`src/rtl/keypad_entry.sv`:
```
// Keypad front end: synchronizes and debounces the key strobe, accumulates decimal
// digits and issues a setup-aligned enter pulse. Optional idle timeout: KEYPAD_TIMEOUT_EN.
module keypad_entry #(
  parameter int DEBOUNCE_CYCLES = 4,
  parameter int MAX_DIGITS      = 5,
  parameter int ENTER_WIDTH     = 2,
  parameter int TIMEOUT_CYCLES  = 1000
) (
  input  logic        clk,
  input  logic        rst_n,
  input  logic        key_down,
  input  logic [3:0]  key_code,
  output logic [16:0] in_password,
  output logic [16:0] change_password,
  output logic        rsbutton,
  output logic        e_button,
  output logic        change_mode,
  output logic [2:0]  digit_count,
  output logic        busy
);

  localparam int DBW = $clog2(DEBOUNCE_CYCLES + 1);
  localparam int SW  = $clog2(ENTER_WIDTH + 1);

  localparam logic [3:0] KEY_CLR  = 4'd10;
  localparam logic [3:0] KEY_ENT  = 4'd11;
  localparam logic [3:0] KEY_MODE = 4'd12;

  typedef enum logic [1:0] {ENTER_PW, ENTER_NEW, SETUP, STROBE} state_t;

  // ---------------- input conditioning ----------------
  logic [1:0]     kd_sync;
  logic [3:0]     kc_s1, kc_s2;
  logic           db_level;
  logic [DBW-1:0] db_cnt;
  logic           press;
  logic [3:0]     press_code;

  always_ff @(posedge clk or negedge rst_n) begin
    if (!rst_n) begin
      kd_sync <= '0;
      kc_s1   <= '0;
      kc_s2   <= '0;
    end else begin
      kd_sync <= {kd_sync[0], key_down};
      kc_s1   <= key_code;
      kc_s2   <= kc_s1;
    end
  end

  // A differing sample that reverts before the count completes resets the count,
  // so only a level held for DEBOUNCE_CYCLES samples is accepted.
  always_ff @(posedge clk or negedge rst_n) begin
    if (!rst_n) begin
      db_level   <= 1'b0;
      db_cnt     <= '0;
      press      <= 1'b0;
      press_code <= '0;
    end else begin
      press <= 1'b0;
      if (kd_sync[1] == db_level) begin
        db_cnt <= '0;
      end else if (db_cnt == DBW'(DEBOUNCE_CYCLES - 1)) begin
        db_level <= kd_sync[1];
        db_cnt   <= '0;
        if (kd_sync[1]) begin
          press      <= 1'b1;
          press_code <= kc_s2;
        end
      end else begin
        db_cnt <= db_cnt + 1'b1;
      end
    end
  end

  // ---------------- entry FSM ----------------
  state_t        state, state_n;
  logic [16:0]   acc, acc_n;
  logic [2:0]    dcnt, dcnt_n;
  logic          cm, cm_n;
  logic [16:0]   inpw, inpw_n, chpw, chpw_n;
  logic          rs, rs_n, eb, eb_n;
  logic [SW-1:0] scnt, scnt_n;
  logic          is_digit, can_acc;

`ifdef KEYPAD_TIMEOUT_EN
  localparam int TW = $clog2(TIMEOUT_CYCLES + 1);
  logic [TW-1:0] idle, idle_n;

  always_ff @(posedge clk or negedge rst_n) begin
    if (!rst_n) idle <= '0;
    else        idle <= idle_n;
  end
`endif

  always_ff @(posedge clk or negedge rst_n) begin
    if (!rst_n) begin
      state <= ENTER_PW;
      acc   <= '0;
      dcnt  <= '0;
      cm    <= 1'b0;
      inpw  <= '0;
      chpw  <= '0;
      rs    <= 1'b0;
      eb    <= 1'b0;
      scnt  <= '0;
    end else begin
      state <= state_n;
      acc   <= acc_n;
      dcnt  <= dcnt_n;
      cm    <= cm_n;
      inpw  <= inpw_n;
      chpw  <= chpw_n;
      rs    <= rs_n;
      eb    <= eb_n;
      scnt  <= scnt_n;
    end
  end

  assign is_digit = (press_code <= 4'd9);
  assign can_acc  = (int'(dcnt) < MAX_DIGITS);

  always_comb begin
    state_n = state;
    acc_n   = acc;
    dcnt_n  = dcnt;
    cm_n    = cm;
    inpw_n  = inpw;
    chpw_n  = chpw;
    rs_n    = rs;
    eb_n    = eb;
    scnt_n  = scnt;
`ifdef KEYPAD_TIMEOUT_EN
    idle_n  = '0;
`endif
    case (state)
      ENTER_PW, ENTER_NEW: begin
        if (press) begin
          if (is_digit) begin
            if (can_acc) begin
              acc_n  = acc * 17'd10 + {13'd0, press_code};
              dcnt_n = dcnt + 3'd1;
            end
          end else begin
            case (press_code)
              KEY_CLR: begin
                acc_n  = '0;
                dcnt_n = '0;
              end
              KEY_MODE: begin
                acc_n  = '0;
                dcnt_n = '0;
                if (state == ENTER_PW) begin
                  cm_n = ~cm;
                end else begin
                  cm_n    = 1'b0;
                  state_n = ENTER_PW;
                end
              end
              KEY_ENT: begin
                if (state == ENTER_NEW) begin
                  chpw_n  = acc;
                  rs_n    = 1'b1;
                  state_n = SETUP;
                end else if (cm) begin
                  inpw_n  = acc;
                  acc_n   = '0;
                  dcnt_n  = '0;
                  state_n = ENTER_NEW;
                end else begin
                  inpw_n  = acc;
                  rs_n    = 1'b0;
                  state_n = SETUP;
                end
              end
              default: ;
            endcase
          end
        end
`ifdef KEYPAD_TIMEOUT_EN
        // Abandoned partial entries are wiped; the registered code is left alone.
        else if (dcnt != 3'd0 || cm) begin
          if (idle == TW'(TIMEOUT_CYCLES - 1)) begin
            acc_n   = '0;
            dcnt_n  = '0;
            cm_n    = 1'b0;
            state_n = ENTER_PW;
          end else begin
            idle_n = idle + 1'b1;
          end
        end
`endif
      end
      SETUP: begin
        eb_n    = 1'b1;
        scnt_n  = '0;
        state_n = STROBE;
      end
      STROBE: begin
        if (scnt == SW'(ENTER_WIDTH - 1)) begin
          eb_n    = 1'b0;
          acc_n   = '0;
          dcnt_n  = '0;
          cm_n    = 1'b0;
          state_n = ENTER_PW;
        end else begin
          scnt_n = scnt + 1'b1;
        end
      end
      default: state_n = ENTER_PW;
    endcase
  end

  assign in_password     = inpw;
  assign change_password = chpw;
  assign rsbutton        = rs;
  assign e_button        = eb;
  assign change_mode     = cm;
  assign digit_count     = dcnt;
  assign busy            = (state == SETUP) || (state == STROBE);

endmodule

```
`config.mk`:
```
export PLATFORM = ihp-sg13g2
export DESIGN_NAME = keypad_entry
export DESIGN_NICKNAME = d
export VERILOG_FILES = /design/src/rtl/keypad_entry.sv
export SDC_FILE = /design/constraint.sdc
export NUM_CORES = 1
export LEC_CHECK = 0
export BUFFER_PORTS_ARGS = -buffer_cell sg13g2_buf_2
export CAP_MARGIN = 10
export CORE_MARGIN = 20
export CORE_UTILIZATION = 40
export CTS_CLUSTER_DIAMETER = 100
export DETAILED_ROUTE_END_ITERATION = 7
export PLACE_DENSITY = 0.69
export SKIP_CTS_REPAIR_TIMING = 1
export SYNTH_ARGS = -nofsm -noshare
export SYNTH_HDL_FRONTEND = slang
export SYNTH_SLANG_ARGS = --single-unit
```
`constraint.sdc`:
```
create_clock -name clk -period 2 [get_ports clk]
set_clock_uncertainty 0.15 [all_clocks]
set_input_delay 0 -clock clk [delete_from_list [all_inputs] [get_ports clk]]
set_output_delay 0 -clock clk [all_outputs]
set_load 0.01 [all_outputs]
```
`ihp-sg13g2_excerpts/config.mk`:
```
# Excerpt of ihp-sg13g2/config.mk
# The design's config.mk overrides what is set with ?=.
export DONT_USE_CELLS += \
sg13g2_lgcp_1 \
sg13g2_sighold \
sg13g2_slgcp_1 \
sg13g2_dfrbp_2
export IO_PLACER_V ?= Metal2
export IO_PLACER_H ?= Metal3
export MIN_ROUTING_LAYER    ?= Metal2
export MAX_ROUTING_LAYER    ?= Metal5
```
`ihp-sg13g2_excerpts/tech.lef`:
```
# Excerpt of ihp-sg13g2/lef/sg13g2_tech.lef
LAYER Metal1
  TYPE ROUTING ;
  DIRECTION HORIZONTAL ;
  PITCH 0.42 ;
  WIDTH 0.16 ;
END Metal1
LAYER Metal2
  TYPE ROUTING ;
  DIRECTION VERTICAL ;
  PITCH 0.48 ;
  WIDTH 0.20 ;
END Metal2
LAYER Metal3
  TYPE ROUTING ;
  DIRECTION HORIZONTAL ;
  PITCH 0.42 ;
  WIDTH 0.20 ;
END Metal3
LAYER Metal4
  TYPE ROUTING ;
  DIRECTION VERTICAL ;
  PITCH 0.48 ;
  WIDTH 0.20 ;
END Metal4
LAYER Metal5
  TYPE ROUTING ;
  DIRECTION HORIZONTAL ;
  PITCH 0.42 ;
  WIDTH 0.20 ;
END Metal5
# Excerpt of ihp-sg13g2/lef/sg13g2_stdcell.lef
SITE CoreSite
  CLASS CORE ;
  SIZE 0.48 BY 3.78 ;
END CoreSite
```
`ihp-sg13g2_excerpts/setRC.tcl`:
```
# Excerpt of ihp-sg13g2/setRC.tcl
# kohm/um and pF/um, for estimates until the routed wires are extracted.
set_layer_rc -layer Metal2 -resistance 2.53519E-03 -capacitance 1.69121E-04
set_layer_rc -layer Metal3 -resistance 1.54329E-03 -capacitance 1.82832E-04
set_layer_rc -layer Metal4 -resistance 6.31424E-04 -capacitance 1.66454E-04
set_layer_rc -layer Metal5 -resistance 6.84051E-04 -capacitance 8.57431E-05
set_wire_rc -signal -resistance 2.07259E-03 -capacitance 1.73072E-04
set_wire_rc -clock -resistance 2.48603E-03 -capacitance 1.44812E-04
```
`ihp-sg13g2_excerpts/cells.lib`:
```
/* Parts of the Liberty data used for synthesis and timing (excerpt, values as in the source).
   Cells: for some kinds of gate, the type with the most instances after synthesis of the first run.
   Some cells of the worst setup path after layout of the first run are included. Some of that
   path's arcs have their delay table, in full. The other tables are samples, cut to their first
   index points. Other cells, attributes and tables are omitted. */
/* ihp-sg13g2/lib/sg13g2_stdcell_typ_1p20V_25C.lib */
library (sg13g2_stdcell_typ_1p20V_25C) {
  delay_model : table_lookup;
  capacitive_load_unit (1,pf);
  leakage_power_unit : "1pW";
  time_unit : "1ns";
  voltage_unit : "1V";
  nom_temperature : 25;
  nom_voltage : 1.2;
  operating_conditions (sg13g2_stdcell_typ_1p20V_25C) {
    process : 1;
    temperature : 25;
    voltage : 1.2;
  }
  power_lut_template (POWER_7x7ds1) {
    variable_1 : input_transition_time;
    variable_2 : total_output_net_capacitance;
  }
  lu_table_template (TIMING_DELAY_7x7ds1) {
    variable_1 : input_net_transition;
    variable_2 : total_output_net_capacitance;
  }
  power_lut_template (passive_POWER_7x1ds1) {
    variable_1 : input_transition_time;
  }
  cell (sg13g2_dfrbpq_1) {
    area : 48.9888;
    cell_leakage_power : 510.516;
    pin (Q) {
      direction : "output";
      function : "IQ";
    }
    pin (CLK) {
      direction : "input";
      capacitance : 0.00276968;
      rise_capacitance : 0.00296935;
      fall_capacitance : 0.00253673;
      internal_power () {
        rise_power (passive_POWER_7x1ds1) {
          index_1 ("0.0186, 0.0966, 0.174");
          values ( \
            "0.0110468, 0.0106605, 0.0106869" \
          );
        }
      }
    }
    pin (D) {
      direction : "input";
      capacitance : 0.00141962;
      rise_capacitance : 0.00140953;
      fall_capacitance : 0.00142972;
    }
    pin (RESET_B) {
      direction : "input";
      capacitance : 0.00508666;
      rise_capacitance : 0.00509659;
      fall_capacitance : 0.00507838;
    }
    ff (IQ,IQN) {
      clear : "RESET_B'";
      clocked_on : "CLK";
      next_state : "D";
    }
  }
  cell (sg13g2_mux2_1) {
    area : 18.144;
    cell_leakage_power : 246.339;
    pin (X) {
      direction : "output";
      function : "(!S*A0)+(S*A1)";
    }
    pin (A0) {
      direction : "input";
      capacitance : 0.00278055;
      rise_capacitance : 0.00282301;
      fall_capacitance : 0.00273808;
    }
    pin (A1) {
      direction : "input";
      capacitance : 0.00288461;
      rise_capacitance : 0.0029269;
      fall_capacitance : 0.00284232;
    }
    pin (S) {
      direction : "input";
      capacitance : 0.00505031;
      rise_capacitance : 0.00509659;
      fall_capacitance : 0.00500403;
    }
  }
  cell (sg13g2_nand2_1) {
    area : 7.2576;
    cell_leakage_power : 81.2456;
    pin (Y) {
      direction : "output";
      function : "!(A*B)";
    }
    pin (A) {
      direction : "input";
      capacitance : 0.00288593;
      rise_capacitance : 0.00292764;
      fall_capacitance : 0.00284422;
    }
    pin (B) {
      direction : "input";
      capacitance : 0.00297812;
      rise_capacitance : 0.00309603;
      fall_capacitance : 0.0028602;
    }
  }
  cell (sg13g2_nand4_1) {
    area : 10.8864;
    pin (Y) {
      direction : "output";
      function : "!(A*B*C*D)";
      timing () {
        related_pin : "C";
        timing_sense : negative_unate;
        timing_type : combinational;
        cell_fall (TIMING_DELAY_7x7ds1) {
          index_1 ("0.0186, 0.0966, 0.174, 0.3294, 0.6408, 1.263, 2.5074");
          index_2 ("0.001, 0.0234, 0.039, 0.0648, 0.108, 0.18, 0.3");
          values ( \
            "0.0791897, 0.257114, 0.379621, 0.581898, 0.920276, 1.48483, 2.42468", \
            "0.10484, 0.287102, 0.410026, 0.612881, 0.951772, 1.51633, 2.45636", \
            "0.122763, 0.31317, 0.436788, 0.639716, 0.978718, 1.5433, 2.48382", \
            "0.149237, 0.359991, 0.487556, 0.692292, 1.03187, 1.59691, 2.53813", \
            "0.184844, 0.43981, 0.57861, 0.793643, 1.13878, 1.70466, 2.64554", \
            "0.231357, 0.56474, 0.728882, 0.968928, 1.3381, 1.91894, 2.86522", \
            "0.305536, 0.750595, 0.96008, 1.24848, 1.67121, 2.30329, 3.28792" \
          );
        }
      }
    }
    pin (A) {
      direction : "input";
      capacitance : 0.00287103;
      rise_capacitance : 0.00290247;
      fall_capacitance : 0.00283958;
    }
    pin (B) {
      direction : "input";
      capacitance : 0.00301034;
      rise_capacitance : 0.00310698;
      fall_capacitance : 0.00291369;
    }
    pin (C) {
      direction : "input";
      capacitance : 0.00302907;
      rise_capacitance : 0.00313842;
      fall_capacitance : 0.00291972;
    }
    pin (D) {
      direction : "input";
      capacitance : 0.00299934;
      rise_capacitance : 0.00312127;
      fall_capacitance : 0.00287742;
    }
  }
  cell (sg13g2_o21ai_1) {
    area : 9.072;
    cell_leakage_power : 126.64;
    pin (Y) {
      direction : "output";
      function : "!((A1+A2)*B1)";
      timing () {
        related_pin : "A2";
        timing_sense : negative_unate;
        timing_type : combinational;
        cell_fall (TIMING_DELAY_7x7ds1) {
          index_1 ("0.0186, 0.0966, 0.174, 0.3294, 0.6408, 1.263, 2.5074");
          index_2 ("0.001, 0.0234, 0.039, 0.0648, 0.108, 0.18, 0.3");
          values ( \
            "0.0393224, 0.133673, 0.19786, 0.304057, 0.481726, 0.777599, 1.27088", \
            "0.0625656, 0.168741, 0.233757, 0.340186, 0.518086, 0.81456, 1.30742", \
            "0.0752713, 0.197652, 0.26575, 0.373535, 0.551716, 0.848064, 1.34173", \
            "0.0903018, 0.244209, 0.320506, 0.435625, 0.617644, 0.914489, 1.40805", \
            "0.105905, 0.314431, 0.408094, 0.540585, 0.739224, 1.04678, 1.54334", \
            "0.119384, 0.412472, 0.536391, 0.703169, 0.938571, 1.28172, 1.80436", \
            "0.127418, 0.532428, 0.707497, 0.935265, 1.23622, 1.65535, 2.25106" \
          );
        }
      }
      internal_power () {
        related_pin : "B1";
        rise_power (POWER_7x7ds1) {
          index_1 ("0.0186, 0.0966, 0.174");
          index_2 ("0.001, 0.0234, 0.039");
          values ( \
            "0.00172614, 0.00224959, 0.00224182", \
            "0.00156982, 0.00200902, 0.00204874", \
            "0.00172095, 0.00186158, 0.00200056" \
          );
        }
      }
    }
    pin (A1) {
      direction : "input";
      capacitance : 0.00337155;
      rise_capacitance : 0.00346418;
      fall_capacitance : 0.00327892;
    }
    pin (A2) {
      direction : "input";
      capacitance : 0.0033406;
      rise_capacitance : 0.00352754;
      fall_capacitance : 0.00315366;
    }
    pin (B1) {
      direction : "input";
      capacitance : 0.00320963;
      rise_capacitance : 0.00329962;
      fall_capacitance : 0.00311964;
    }
  }
}
```
=== The excerpt's cells in the synthesized netlist of the first run ===
{| class="wikitable"
|+ Cells by type
! cell !! count !! total area (µm²)
|-
| dfrbpq_1 || 80 || 3919.1
|-
| o21ai_1 || 66 || 598.8
|-
| nand2_1 || 64 || 464.5
|-
| mux2_1 || 32 || 580.6
|-
| nand4_1 || 10 || 108.9
|-
| types not in the excerpt (28) || 271 || 2844.7
|-
| all cells || 523 || 8516.5
|}

=== Worst setup path after layout of the first run, arc by arc ===
Loads are pin plus wire capacitance. Wire resistance can move a delay away from a plain table lookup.

* Kind: reg2reg
* Clock arrival at the launching flip-flop: 0.2935 ns

{| class="wikitable"
|+ Arc by arc
! cell !! pins !! edges !! input wire delay (ns) !! input transition (ns) !! fanout !! output load (pF) !! arc delay (ns) !! output arrival (ns)
|-
| dfrbpq_2 || CLK->Q || rise->rise || 0.0000 || 0.0288 || 6 || 0.0386 || 0.2311 || 0.5246
|-
| xor2_1 || A->X || rise->rise || 0.0004 || 0.0884 || 2 || 0.0091 || 0.1530 || 0.6780
|-
| xnor2_1 || B->Y || rise->rise || 0.0000 || 0.1024 || 2 || 0.0091 || 0.1283 || 0.8063
|-
| nand4_1 || C->Y || rise->fall || 0.0001 || 0.1107 || 3 || 0.0154 || 0.2265 || 1.0329
|-
| nand4_1 || B->Y || fall->rise || 0.0003 || 0.2067 || 1 || 0.0039 || 0.0938 || 1.1270
|-
| nand3_1 || B->Y || rise->fall || 0.0000 || 0.0699 || 2 || 0.0148 || 0.1569 || 1.2839
|-
| buf_1 || A->X || fall->fall || 0.0002 || 0.1429 || 1 || 0.0087 || 0.1171 || 1.4012
|-
| xnor2_1 || A->Y || fall->rise || 0.0001 || 0.0391 || 2 || 0.0074 || 0.0996 || 1.5009
|-
| nand3_1 || B->Y || rise->fall || 0.0001 || 0.0972 || 4 || 0.0132 || 0.1579 || 1.6589
|-
| or4_1 || A->X || fall->fall || 0.0001 || 0.1396 || 1 || 0.0036 || 0.2331 || 1.8920
|-
| nand4_1 || B->Y || fall->rise || 0.0000 || 0.0439 || 1 || 0.0056 || 0.0546 || 1.9467
|-
| xor2_1 || B->X || rise->rise || 0.0000 || 0.0506 || 1 || 0.0047 || 0.1092 || 2.0559
|-
| o21ai_1 || A2->Y || rise->fall || 0.0000 || 0.0698 || 1 || 0.0016 || 0.0574 || 2.1134
|}

* Arrival time: 2.1134 ns
* Data required time: 2.0207 ns
* Setup slack: -0.0927 ns

==> key figures, run 1 <==
Critical path
  – Most frequent cell on the critical path: nand4_1
  – Kind of critical path: register to register
  – CP Launch Type: register
  – WP buf/inv: 1
  – Max incr delay on CP: 0.23 ns
  – CP max FO: 6
  – Crit end category: register
  – R2R depth: 12
  – Crit path required time: 2.02 ns
  – Crit path cell chain: xor2_1 > xnor2_1 > nand4_1 > nand4_1 > nand3_1 > buf_1 > xnor2_1 > nand3_1 > or4_1 > nand4_1 > xor2_1 > o21ai_1
  – CP delay by family, top: simple AND/OR/NAND/NOR gates
  – Arrival @ worst endpoint: 2.11 ns
  – Crit-path slowest cell: dfrbpq_2
  – Crit path depth: 12

Outcome
  – Status: finished with violations
  – Failing checks: max-fanout violations, negative setup slack

Drt
  – Top sig layer: Metal4
  – Avg WL per Cell: 23.2 um
  – Routed vias/inst: 5.98
  – Metal2 WL: 8820 um
  – Metal3 wire length: 7050 um
  – Post-route ant nets: 0
  – Remaining routing DRC violations: 0
  – Total routed wirelength: 16500 um
  – Drt first-iter violations: 206
  – WL Metal4: 664 um
  – First drt pass iteration count: 4
  – Via total after detailed routing: 4267

Clocking
  – Cts bufs inserted: 17
  – # H-tree levels: 4
  – CTS Root Cell: buf_8
  – Clock-pin slew on the worst setup and hold paths: 0.03 ns
  – CTS sink count: 80
  – CTS tree: built
  – Worst-Skew Late Latency: 0.29 ns
  – Worst-case clock buffer depth: 2

Power and ir drop
  – Final Power: 5.74 mW
  – Pleak: 681 nW
  – Worst vdd ir: 13500 uV
  – PwrDens: 537 nW/um2

Placed design
  – Placer Congestion: 0.499
  – IO Port Bufs: 47
  – DP Wirelength: 12500 um
  – Post-place setup slack: -0.143 ns

Run
  – Max cap viols: 0

STA
  – Final Hold Vio Count: 0
  – Min Hold Slack: 0.0430 ns
  – Final Max Tran Viols: 0
  – Worst Slack Setup Final: -0.0927 ns
  – Period utilization: 105%
  – Slew Limit Headroom: 78.2%
  – F_max: 478 MHz
  – Max-fanout violation count: 1
  – # setup viols final: 2
  – Minimum clock period: 2.09 ns
  – RSZ-0062 raised after global routing: yes
  – Worst Tran Pin Value: 0.548 ns

Synthesis
  – Synth warn: 1
  – Mapped Cells: 523
  – Syn nets: 530
  – Dominant cell type by area after synthesis: dfrbpq_1
  – Post-synthesis cell area: 8520 um2
  – #FFs+latches synth: 80
  – Post-synth top area share: 46.0%
  – Mean Syn Cell Area: 16.3 um2
  – Sequential-to-total area share from yosys stat: 46.0%
  – Largest cells by area after synthesis: dfrbpq_1, o21ai_1, mux2_1, nand2_1, xnor2_1
  – Netlist cell types: 33

Min path
  – Worst hold stages: 0
  – Tightest Hold Check Type: register to register

GRT
  – First-pass GRT wire length: 26000 um
  – GRT Overall Usage: 6.50%
  – Initial antenna violation count: 0
  – Overflow after GRT: 0
  – Vias in the first global route: 4186
  – Pin count of the biggest net entering global routing: 17

Finish
  – Nets: 708
  – Final core utilization: 52.5%
  – Fillers: 1122
  – Seq. cell area: 3930 um2
  – Multi-input logic area: 3980 um2
  – Area growth, synth to finish: 25.3%
  – Share of cells above drive strength 1: 15.4%
  – Ant. Diodes: 0

Floorplan
  – Top Ports: 48
  – Tap cells: 0
  – Die Height: 186 um
  – Starting Density: 41.9%
  – Die area: 34600 um2
  – Core area: 20300 um2
  – Die Width: 186 um
  – Site Rows: 37
final cells by class:
cell class / count / area share, %
clock buffer: 32 / 8.04
inverter: 20 / 1.04
timing repair buffer: 203 / 16.8
multi-input combinational: 379 / 37.2
sequential: 80 / 36.8
state kept, by name, summed over array words and instances, names as in the netlist:
name             count
digit_count          3
in_password         17
kd_sync              2
press                1
kc_s2                4
acc                 17
db_cnt               3
db_level             1
scnt                 2
press_code           4
change_mode          1
state                2
e_button             1
kc_s1                4
rsbutton             1
change_password     17
worst paths after layout:
path | slack, ns | end | startpoint
setup / recovery | -0.09 | acc[16] | acc[5]
min in group asynchronous | 0.17 | state[0] | rst_n
hold reg to reg | 0.04 | kc_s2[1] | kc_s1[1]
setup reg to reg | -0.09 | acc[16] | acc[5]
hold / removal | 0.04 | kc_s2[1] | kc_s1[1]
max in group asynchronous | 0.98 | acc[0] | rst_n
cells in the final DEF (no fill, tap or decap), drive strengths merged, types with 12 or more instances in the layout:
cell type    n
xnor2       29
inv         20
o21ai       66
and2        12
xor2        13
nand2b      13
buf        224
nand3       15
nand2       65
a21oi       25
mux2        32
nor3        13
nor2        29
dfrbpq      80
a21o        12
Yosys cell counts (all sizes together):
library cell and instances:
or2 10, and3 2, nor2 29, dfrbpq 80, or4 2, nand2 65
o21ai 66, buf 44, a22oi 7, nor3 13, inv 20, a21oi 25
nand4 10, or3 3, and2 12, nand2b 13, nor2b 11, nor4 2
a21o 12, a221oi 6, nand3 15, nand3b 2, xor2 13, mux2 32
xnor2 29
metal layers:
metal   track usage, %  up-vias
Metal4          0.0262        0
Metal2            16.6     1951
Metal1               -     2207
Metal5               0        -
Metal3            10.1      109
metrics by stage:
stage / TNS [ns] / area, um2 / instances
2_1_floorplan: 0 / 8520 / 523
3_3_place_gp: -0.0882 / 9430 / 654
3_5_place_dp: -0.181 / 9430 / 654
4_1_cts: -0.183 / 10300 / 686
5_1_grt: -0.553 / 10700 / 714
6_report: -0.119 / 10700 / 714
kinds of logic (layout without fill, tap and decap cells):
family	count (synthesis)	after routing	synth area share (%)
xor+xnor	42	42	7.16
flops	80	80	46.0
simple gates	189	189	19.2
mux	32	32	6.82
buf+inv	64	255	7.46
compound gates	116	116	13.4
report_power, final:
group	internal (mW)	switching [mW]
sequential	2.38	0.127
combinational	0.670	0.742
clock	1.28	0.533
total	4.33	1.40
Power figures use the tool's default switching activity.
==> inputs of run 2 (changes only) <==
--- a/config.mk
+++ b/config.mk
@@ -12,7 +12,6 @@
 export CTS_CLUSTER_DIAMETER = 100
 export DETAILED_ROUTE_END_ITERATION = 7
 export PLACE_DENSITY = 0.69
-export SKIP_CTS_REPAIR_TIMING = 1
 export SYNTH_ARGS = -nofsm -noshare
 export SYNTH_HDL_FRONTEND = slang
 export SYNTH_SLANG_ARGS = --single-unit
==> key figures, run 2 (same netlist as run 1, synthesis figures left out) <==
Floorplan
  – Top Ports: 48 (unchanged)
  – Tap cells: 0 (unchanged)
  – Starting Density: 41.9% (unchanged)
  – Die Height: 186 um (unchanged)
  – Die Width: 186 um (unchanged)
  – Site Rows: 37 (unchanged)
  – Die area: 34600 um2 (unchanged)
  – Core area: 20300 um2 (unchanged)

Outcome
  – Failing checks: max-fanout violations, negative setup slack
  – Status: finished with violations

Drt
  – Via total after detailed routing: 4455 (+4.4%)
  – Routed vias/inst: 6.04 (+1.0%)
  – Post-route ant nets: 0 (unchanged)
  – Metal2 WL: 9230 um (+4.6%)
  – First drt pass iteration count: 4 (unchanged)
  – Metal3 wire length: 7230 um (+2.6%)
  – Remaining routing DRC violations: 0 (unchanged)
  – Total routed wirelength: 17500 um (+5.9%)
  – Avg WL per Cell: 23.7 um (+2.5%)
  – Drt first-iter violations: 177 (-14%)
  – WL Metal4: 1050 um (+57%)

Clocking
  – CTS sink count: 80 (unchanged)
  – CTS tree: built
  – CTS Root Cell: buf_8
  – Worst-case clock buffer depth: 2 (unchanged)
  – Cts bufs inserted: 17 (unchanged)
  – # H-tree levels: 4 (unchanged)
  – Clock-pin slew on the worst setup and hold paths: 0.03 ns (about the same)
  – Worst-Skew Late Latency: 0.30 ns (about the same)

Critical path
  – CP endpoint: acc[16]
  – CP Launch Type: register
  – Crit path from: acc[3]
  – Kind of critical path: register to register
  – Arrival @ worst endpoint: 2.15 ns (+0.04 ns)
  – Crit end category: register
  – Crit Reg-Reg Startpoint: acc[3]
  – R2R depth: 14 (+2)
  – Crit path required time: 2.02 ns (about the same)
  – CP max FO: 5 (-1)
  – R2R setup slack: -0.13 ns (-0.04 ns)
  – Reg2reg end: acc[16]

Power and ir drop
  – PwrDens: 542 nW/um2 (+0.83%)
  – Worst vdd ir: 20400 uV (+51%)
  – Pleak: 670 nW (-1.6%)

STA
  – F_max: 469 MHz (-1.8%)
  – Period utilization: 107% (+1.9 points)
  – Final Max Tran Viols: 0 (unchanged)
  – Worst Tran Pin Value: 0.547 ns (-0.000777 ns)
  – # setup viols final: 4 (+2)
  – Max-fanout violation count: 1 (unchanged)
  – Setup tns final: -0.240 ns (-0.121 ns)
  – Minimum clock period: 2.13 ns (+0.0379 ns)
  – RSZ-0062 raised after global routing: yes
  – Slew Limit Headroom: 78.2% (about the same)
  – Worst Slack Setup Final: -0.131 ns (-0.0379 ns)
  – Final Hold Vio Count: 0 (unchanged)

Finish
  – Ant. Diodes: 0 (unchanged)
  – Seq. cell area: 3940 um2 (+0.14%)
  – Area growth, synth to finish: 28.9%
  – Most frequent cells in the layout: buf_1, dfrbpq_1, buf_2, o21ai_1, nand2_1
  – Fillers: 1097 (-2.2%)
  – Commonest non-fill, non-tap cell in the layout: buf_1
  – Share of cells above drive strength 1: 17.1% (+1.7 points)
  – Multi-input logic area: 4010 um2 (+0.82%)
  – Final core utilization: 54.0% (+1.5 points)
  – Nets: 732 (+3.4%)

GRT
  – Overflow after GRT: 0 (unchanged)
  – Pin count of the biggest net entering global routing: 17 (unchanged)
  – Vias in the first global route: 4377 (+4.6%)
  – GRT Overall Usage: 6.94% (+0.43 points)
  – Initial antenna violation count: 0 (unchanged)
  – First-pass GRT wire length: 27700 um (+6.4%)

Run
  – Max cap viols: 0 (unchanged)

Placed design
  – IO Port Bufs: 47 (unchanged)
  – Placer Congestion: 0.499 (unchanged)
  – DP Wirelength: 12500 um (unchanged)

Min path
  – Tightest Hold Check Type: primary input to register
==> run 2: repair_timing <==
action                                 4_1_cts  5_1_grt
hold buffers                                 8        2
setup endpoints to repair                    2        9
setup buffers                               33       20
gates resized for setup                     22       20
pin swaps                                   21       20
endpoints found under the hold margin       22        2
==> run 2: per-layer routing <==
| metal | GRT usage (%) | vias up | share of wire [%] |
|---|---|---|---|
| Metal5 | 0 | - | 0.040 |
| Metal4 | 0.458 | 2 | 6.0 |
| Metal3 | 10.3 | 156 | 41 |
| Metal2 | 17.9 | 2042 | 53 |
| Metal1 | - | 2255 | - |
==> run 2: cell type report <==
| cell class | count | share of cell area [%] |
|---|---|---|
| inverters | 20 | 1.02 |
| flip-flops and latches | 80 | 35.9 |
| repair buffers | 227 | 18.8 |
| clock buffers | 32 | 7.82 |
| multi-input cells | 379 | 36.5 |
==> run 2: critical path, cell delays in order (launching register included) <==
cell and delay, ns:
dfrbpq_2 0.20, buf_1 0.08, buf_1 0.08, and2_1 0.09, a221oi_1 0.15, buf_2 0.12, nor3_2 0.05, nor3_2 0.09
nand2_2 0.07, a221oi_1 0.22, xnor2_1 0.23, or4_1 0.14, nand4_1 0.12, xor2_1 0.12, o21ai_1 0.08
==> run 2: how the worst min path moves through the flow <==
stage                     start  slack, ns  cells after the start  endpoint
floorplan           key_code[0]      -0.12                      0  kc_s1[0]
global placement    key_code[2]      -0.06                      1  kc_s1[2]
detailed placement  key_code[2]      -0.06                      1  kc_s1[2]
CTS                 key_code[0]      0.001                      2  kc_s1[0]
global route        key_code[2]      0.006                      2  kc_s1[2]
finish              key_code[2]       0.02                      2  kc_s1[2]
==> run 2: stage by stage <==
stage	power (mW)	instances	instance area [um2]	setup slack, ns	hold slack (ns)
3_5_place_dp	3.79	654	9430	-0.143	-0.0590
5_1_grt	6.20	738	11000	-0.231	0.00593
6_report	5.95	738	11000	-0.131	0.0227
4_1_cts	5.78	727	10800	-0.00900	0.00123
2_1_floorplan	3.45	523	8520	0.00973	-0.118
3_3_place_gp	3.75	654	9430	-0.0882	-0.0586
==> run 2: power by group <==
part	internal, mW	total [mW]	switching [mW]
Combinational	0.798	1.61	0.807
Clock	1.28	1.82	0.544
Sequential	2.39	2.52	0.131
Total	4.47	5.95	1.48
==> inputs of run 3 (changes only) <==
--- a/config.mk
+++ b/config.mk
@@ -11,7 +11,7 @@
 export CORE_UTILIZATION = 40
 export CTS_CLUSTER_DIAMETER = 100
 export DETAILED_ROUTE_END_ITERATION = 7
-export PLACE_DENSITY = 0.69
+export PLACE_DENSITY = 0.66
 export SYNTH_ARGS = -nofsm -noshare
 export SYNTH_HDL_FRONTEND = slang
 export SYNTH_SLANG_ARGS = --single-unit
==> constraint.sdc (replaced) <==
create_clock -name clk -period 2.3 [get_ports clk]
set_clock_uncertainty 0.15 [all_clocks]
set_input_delay 0 -clock clk [delete_from_list [all_inputs] [get_ports clk]]
set_output_delay 0 -clock clk [all_outputs]
set_load 0.01 [all_outputs]
==> key figures, run 3 (same netlist as run 1, synthesis figures left out) <==
Critical path
  – R2R setup slack: 0.12 ns (+0.25 ns)
  – Crit end category: register
  – CP max FO: 8 (+3)
  – CP Launch Type: register
  – Crit path required time: 2.33 ns (+0.31 ns)
  – Kind of critical path: register to register
  – Arrival @ worst endpoint: 2.21 ns (+0.06 ns)

Floorplan
  – Site Rows: 37 (unchanged)
  – Core area: 20300 um2 (unchanged)
  – Die Width: 186 um (unchanged)
  – Tap cells: 0 (unchanged)
  – Die Height: 186 um (unchanged)
  – Top Ports: 48 (unchanged)
  – Die area: 34600 um2 (unchanged)
  – Starting Density: 41.9% (unchanged)

Drt
  – Post-route ant nets: 0 (unchanged)
  – Total routed wirelength: 15700 um (-10%)
  – Via total after detailed routing: 3997 (-10%)
  – Avg WL per Cell: 25.0 um (+5.6%)
  – Drt first-iter violations: 210 (+19%)
  – First drt pass iteration count: 4 (unchanged)
  – Routed vias/inst: 6.37 (+5.6%)
  – Remaining routing DRC violations: 0 (unchanged)

STA
  – Period utilization: 94.9% (-12 points)
  – Final Max Tran Viols: 0 (unchanged)
  – Slew Limit Headroom: 76.7% (-1.5 points)
  – F_max: 458 MHz (-2.4%)
  – # setup viols final: 0 (-4)
  – Min Hold Slack: 0.0207 ns (-0.00206 ns)
  – Final Hold Vio Count: 0 (unchanged)
  – Worst Tran Pin Value: 0.583 ns (+0.0365 ns)
  – Minimum clock period: 2.18 ns (+0.0522 ns)
  – Max-fanout violation count: 1 (unchanged)

Finish
  – Ant. Diodes: 0 (unchanged)
  – Most frequent cells in the layout: dfrbpq_1, o21ai_1, buf_1, nand2_1, buf_2
  – Share of cells above drive strength 1: 13.4% (-3.7 points)
  – Post-Layout Cell Count: 627 (-15%)
  – Nets: 636 (-13%)
  – Area growth, synth to finish: 15.7%
  – Fillers: 1153 (+5.1%)
  – Commonest non-fill, non-tap cell in the layout: dfrbpq_1

Min path
  – Tightest Hold Check Type: primary input to register

Clocking
  – CTS tree: built
  – CTS Root Cell: buf_8
  – Cts bufs inserted: 17 (unchanged)
  – Clock-pin slew on the worst setup and hold paths: 0.03 ns (about the same)
  – CTS sink count: 80 (unchanged)
  – # H-tree levels: 4 (unchanged)
  – Worst-case clock buffer depth: 2 (unchanged)
  – Worst-Skew Late Latency: 0.31 ns (about the same)

Placed design
  – Placer Congestion: 0.487 (-2.5%)
  – DP Wirelength: 12100 um (-3.4%)
  – IO Port Bufs: 47 (unchanged)
  – Placed cell count: 598 (-8.6%)

GRT
  – First-pass GRT wire length: 25100 um (-9.5%)
  – GRT Overall Usage: 6.28% (-0.65 points)
  – Pin count of the biggest net entering global routing: 17 (unchanged)
  – Overflow after GRT: 0 (unchanged)
  – Vias in the first global route: 4083 (-6.7%)
  – Initial antenna violation count: 0 (unchanged)

Power and ir drop
  – Worst vdd ir: 7060 uV (-65%)
  – Final Power: 4.63 mW (-22%)
  – PwrDens: 470 nW/um2 (-13%)
  – Pleak: 723 nW (+7.8%)

Outcome
  – Failing checks: max-fanout violations
  – Status: finished with violations

Run
  – Max cap viols: 0 (unchanged)
-- run 3: changes by cell type in the layout (fill, tap and decap cells not counted), sizes merged --
cell	change
buf	-107
dlygate4sd3	-4
-- run 3: final cells by class --
| type | count | area (um2) | area share (%) |
|---|---|---|---|
| Timing Repair Buffer | 131 | 1110 | 11.3 |
| Sequential cell | 80 | 3920 | 39.8 |
| Multi-Input combinational cell | 379 | 3970 | 40.2 |
| Clock buffer | 17 | 749 | 7.60 |
| Inverter | 20 | 109 | 1.10 |
-- run 3: per-stage QoR --
stage	TNS, ns	worst slack (ns)	util, %	instance area [um2]
5_1_grt	-0.0255	-0.0255	48.5	9860
3_3_place_gp	0	0.0926	44.0	8950
4_1_cts	0	0.0462	48.2	9800
3_5_place_dp	0	0.0673	44.0	8950
2_1_floorplan	0	0.260	-	8520
6_report	0	0.117	48.5	9860
-- run 3: power by group --
| part | internal [mW] | switching (mW) |
|---|---|---|
| Sequential | 2.07 | 0.117 |
| Clock | 1.04 | 0.441 |
| Combinational | 0.407 | 0.562 |
-- run 3: worst max-delay path, cell delays in order, from the launching register on --
cell      delay [ns]
dfrbpq_1        0.21
buf_2           0.14
xnor2_1         0.12
a21oi_1         0.11
nand4_1         0.21
nand4_1         0.10
nand3_1         0.16
xnor2_1         0.15
nand3_1         0.11
buf_2           0.11
buf_1           0.07
or4_1           0.20
nand4_1         0.05
xor2_1          0.12
o21ai_1         0.06
-- run 3: routing by layer --
| metal | track usage [%] | wire length [um] |
|---|---|---|
| Metal5 | 0 | 0 |
| Metal4 | 0.0131 | 533 |
| Metal3 | 9.70 | 6730 |
| Metal2 | 16.1 | 8440 |
-- run 3: repair_timing --
| action | 4_1_cts | 5_1_grt |
|---|---|---|
| hold buffers | 6 | 0 |
| hold endpoints to repair | 8 | 0 |
| setup buffers | 0 | 6 |
| resized for setup | 0 | 6 |
| setup endpoints to repair | 0 | 1 |
-- run 3: path summary, 6_finish.rpt --
path / cells past startpoint / endpoint / startpoint
max in group asynchronous: 5 / acc[2] / rst_n
max: 14 / acc[16] / acc[4]
min reg2reg: 0 / kc_s2[1] / kc_s1[1]
min in group asynchronous: 2 / press / rst_n
max reg2reg: 14 / acc[16] / acc[4]
min: 2 / kc_s1[2] / key_code[2]
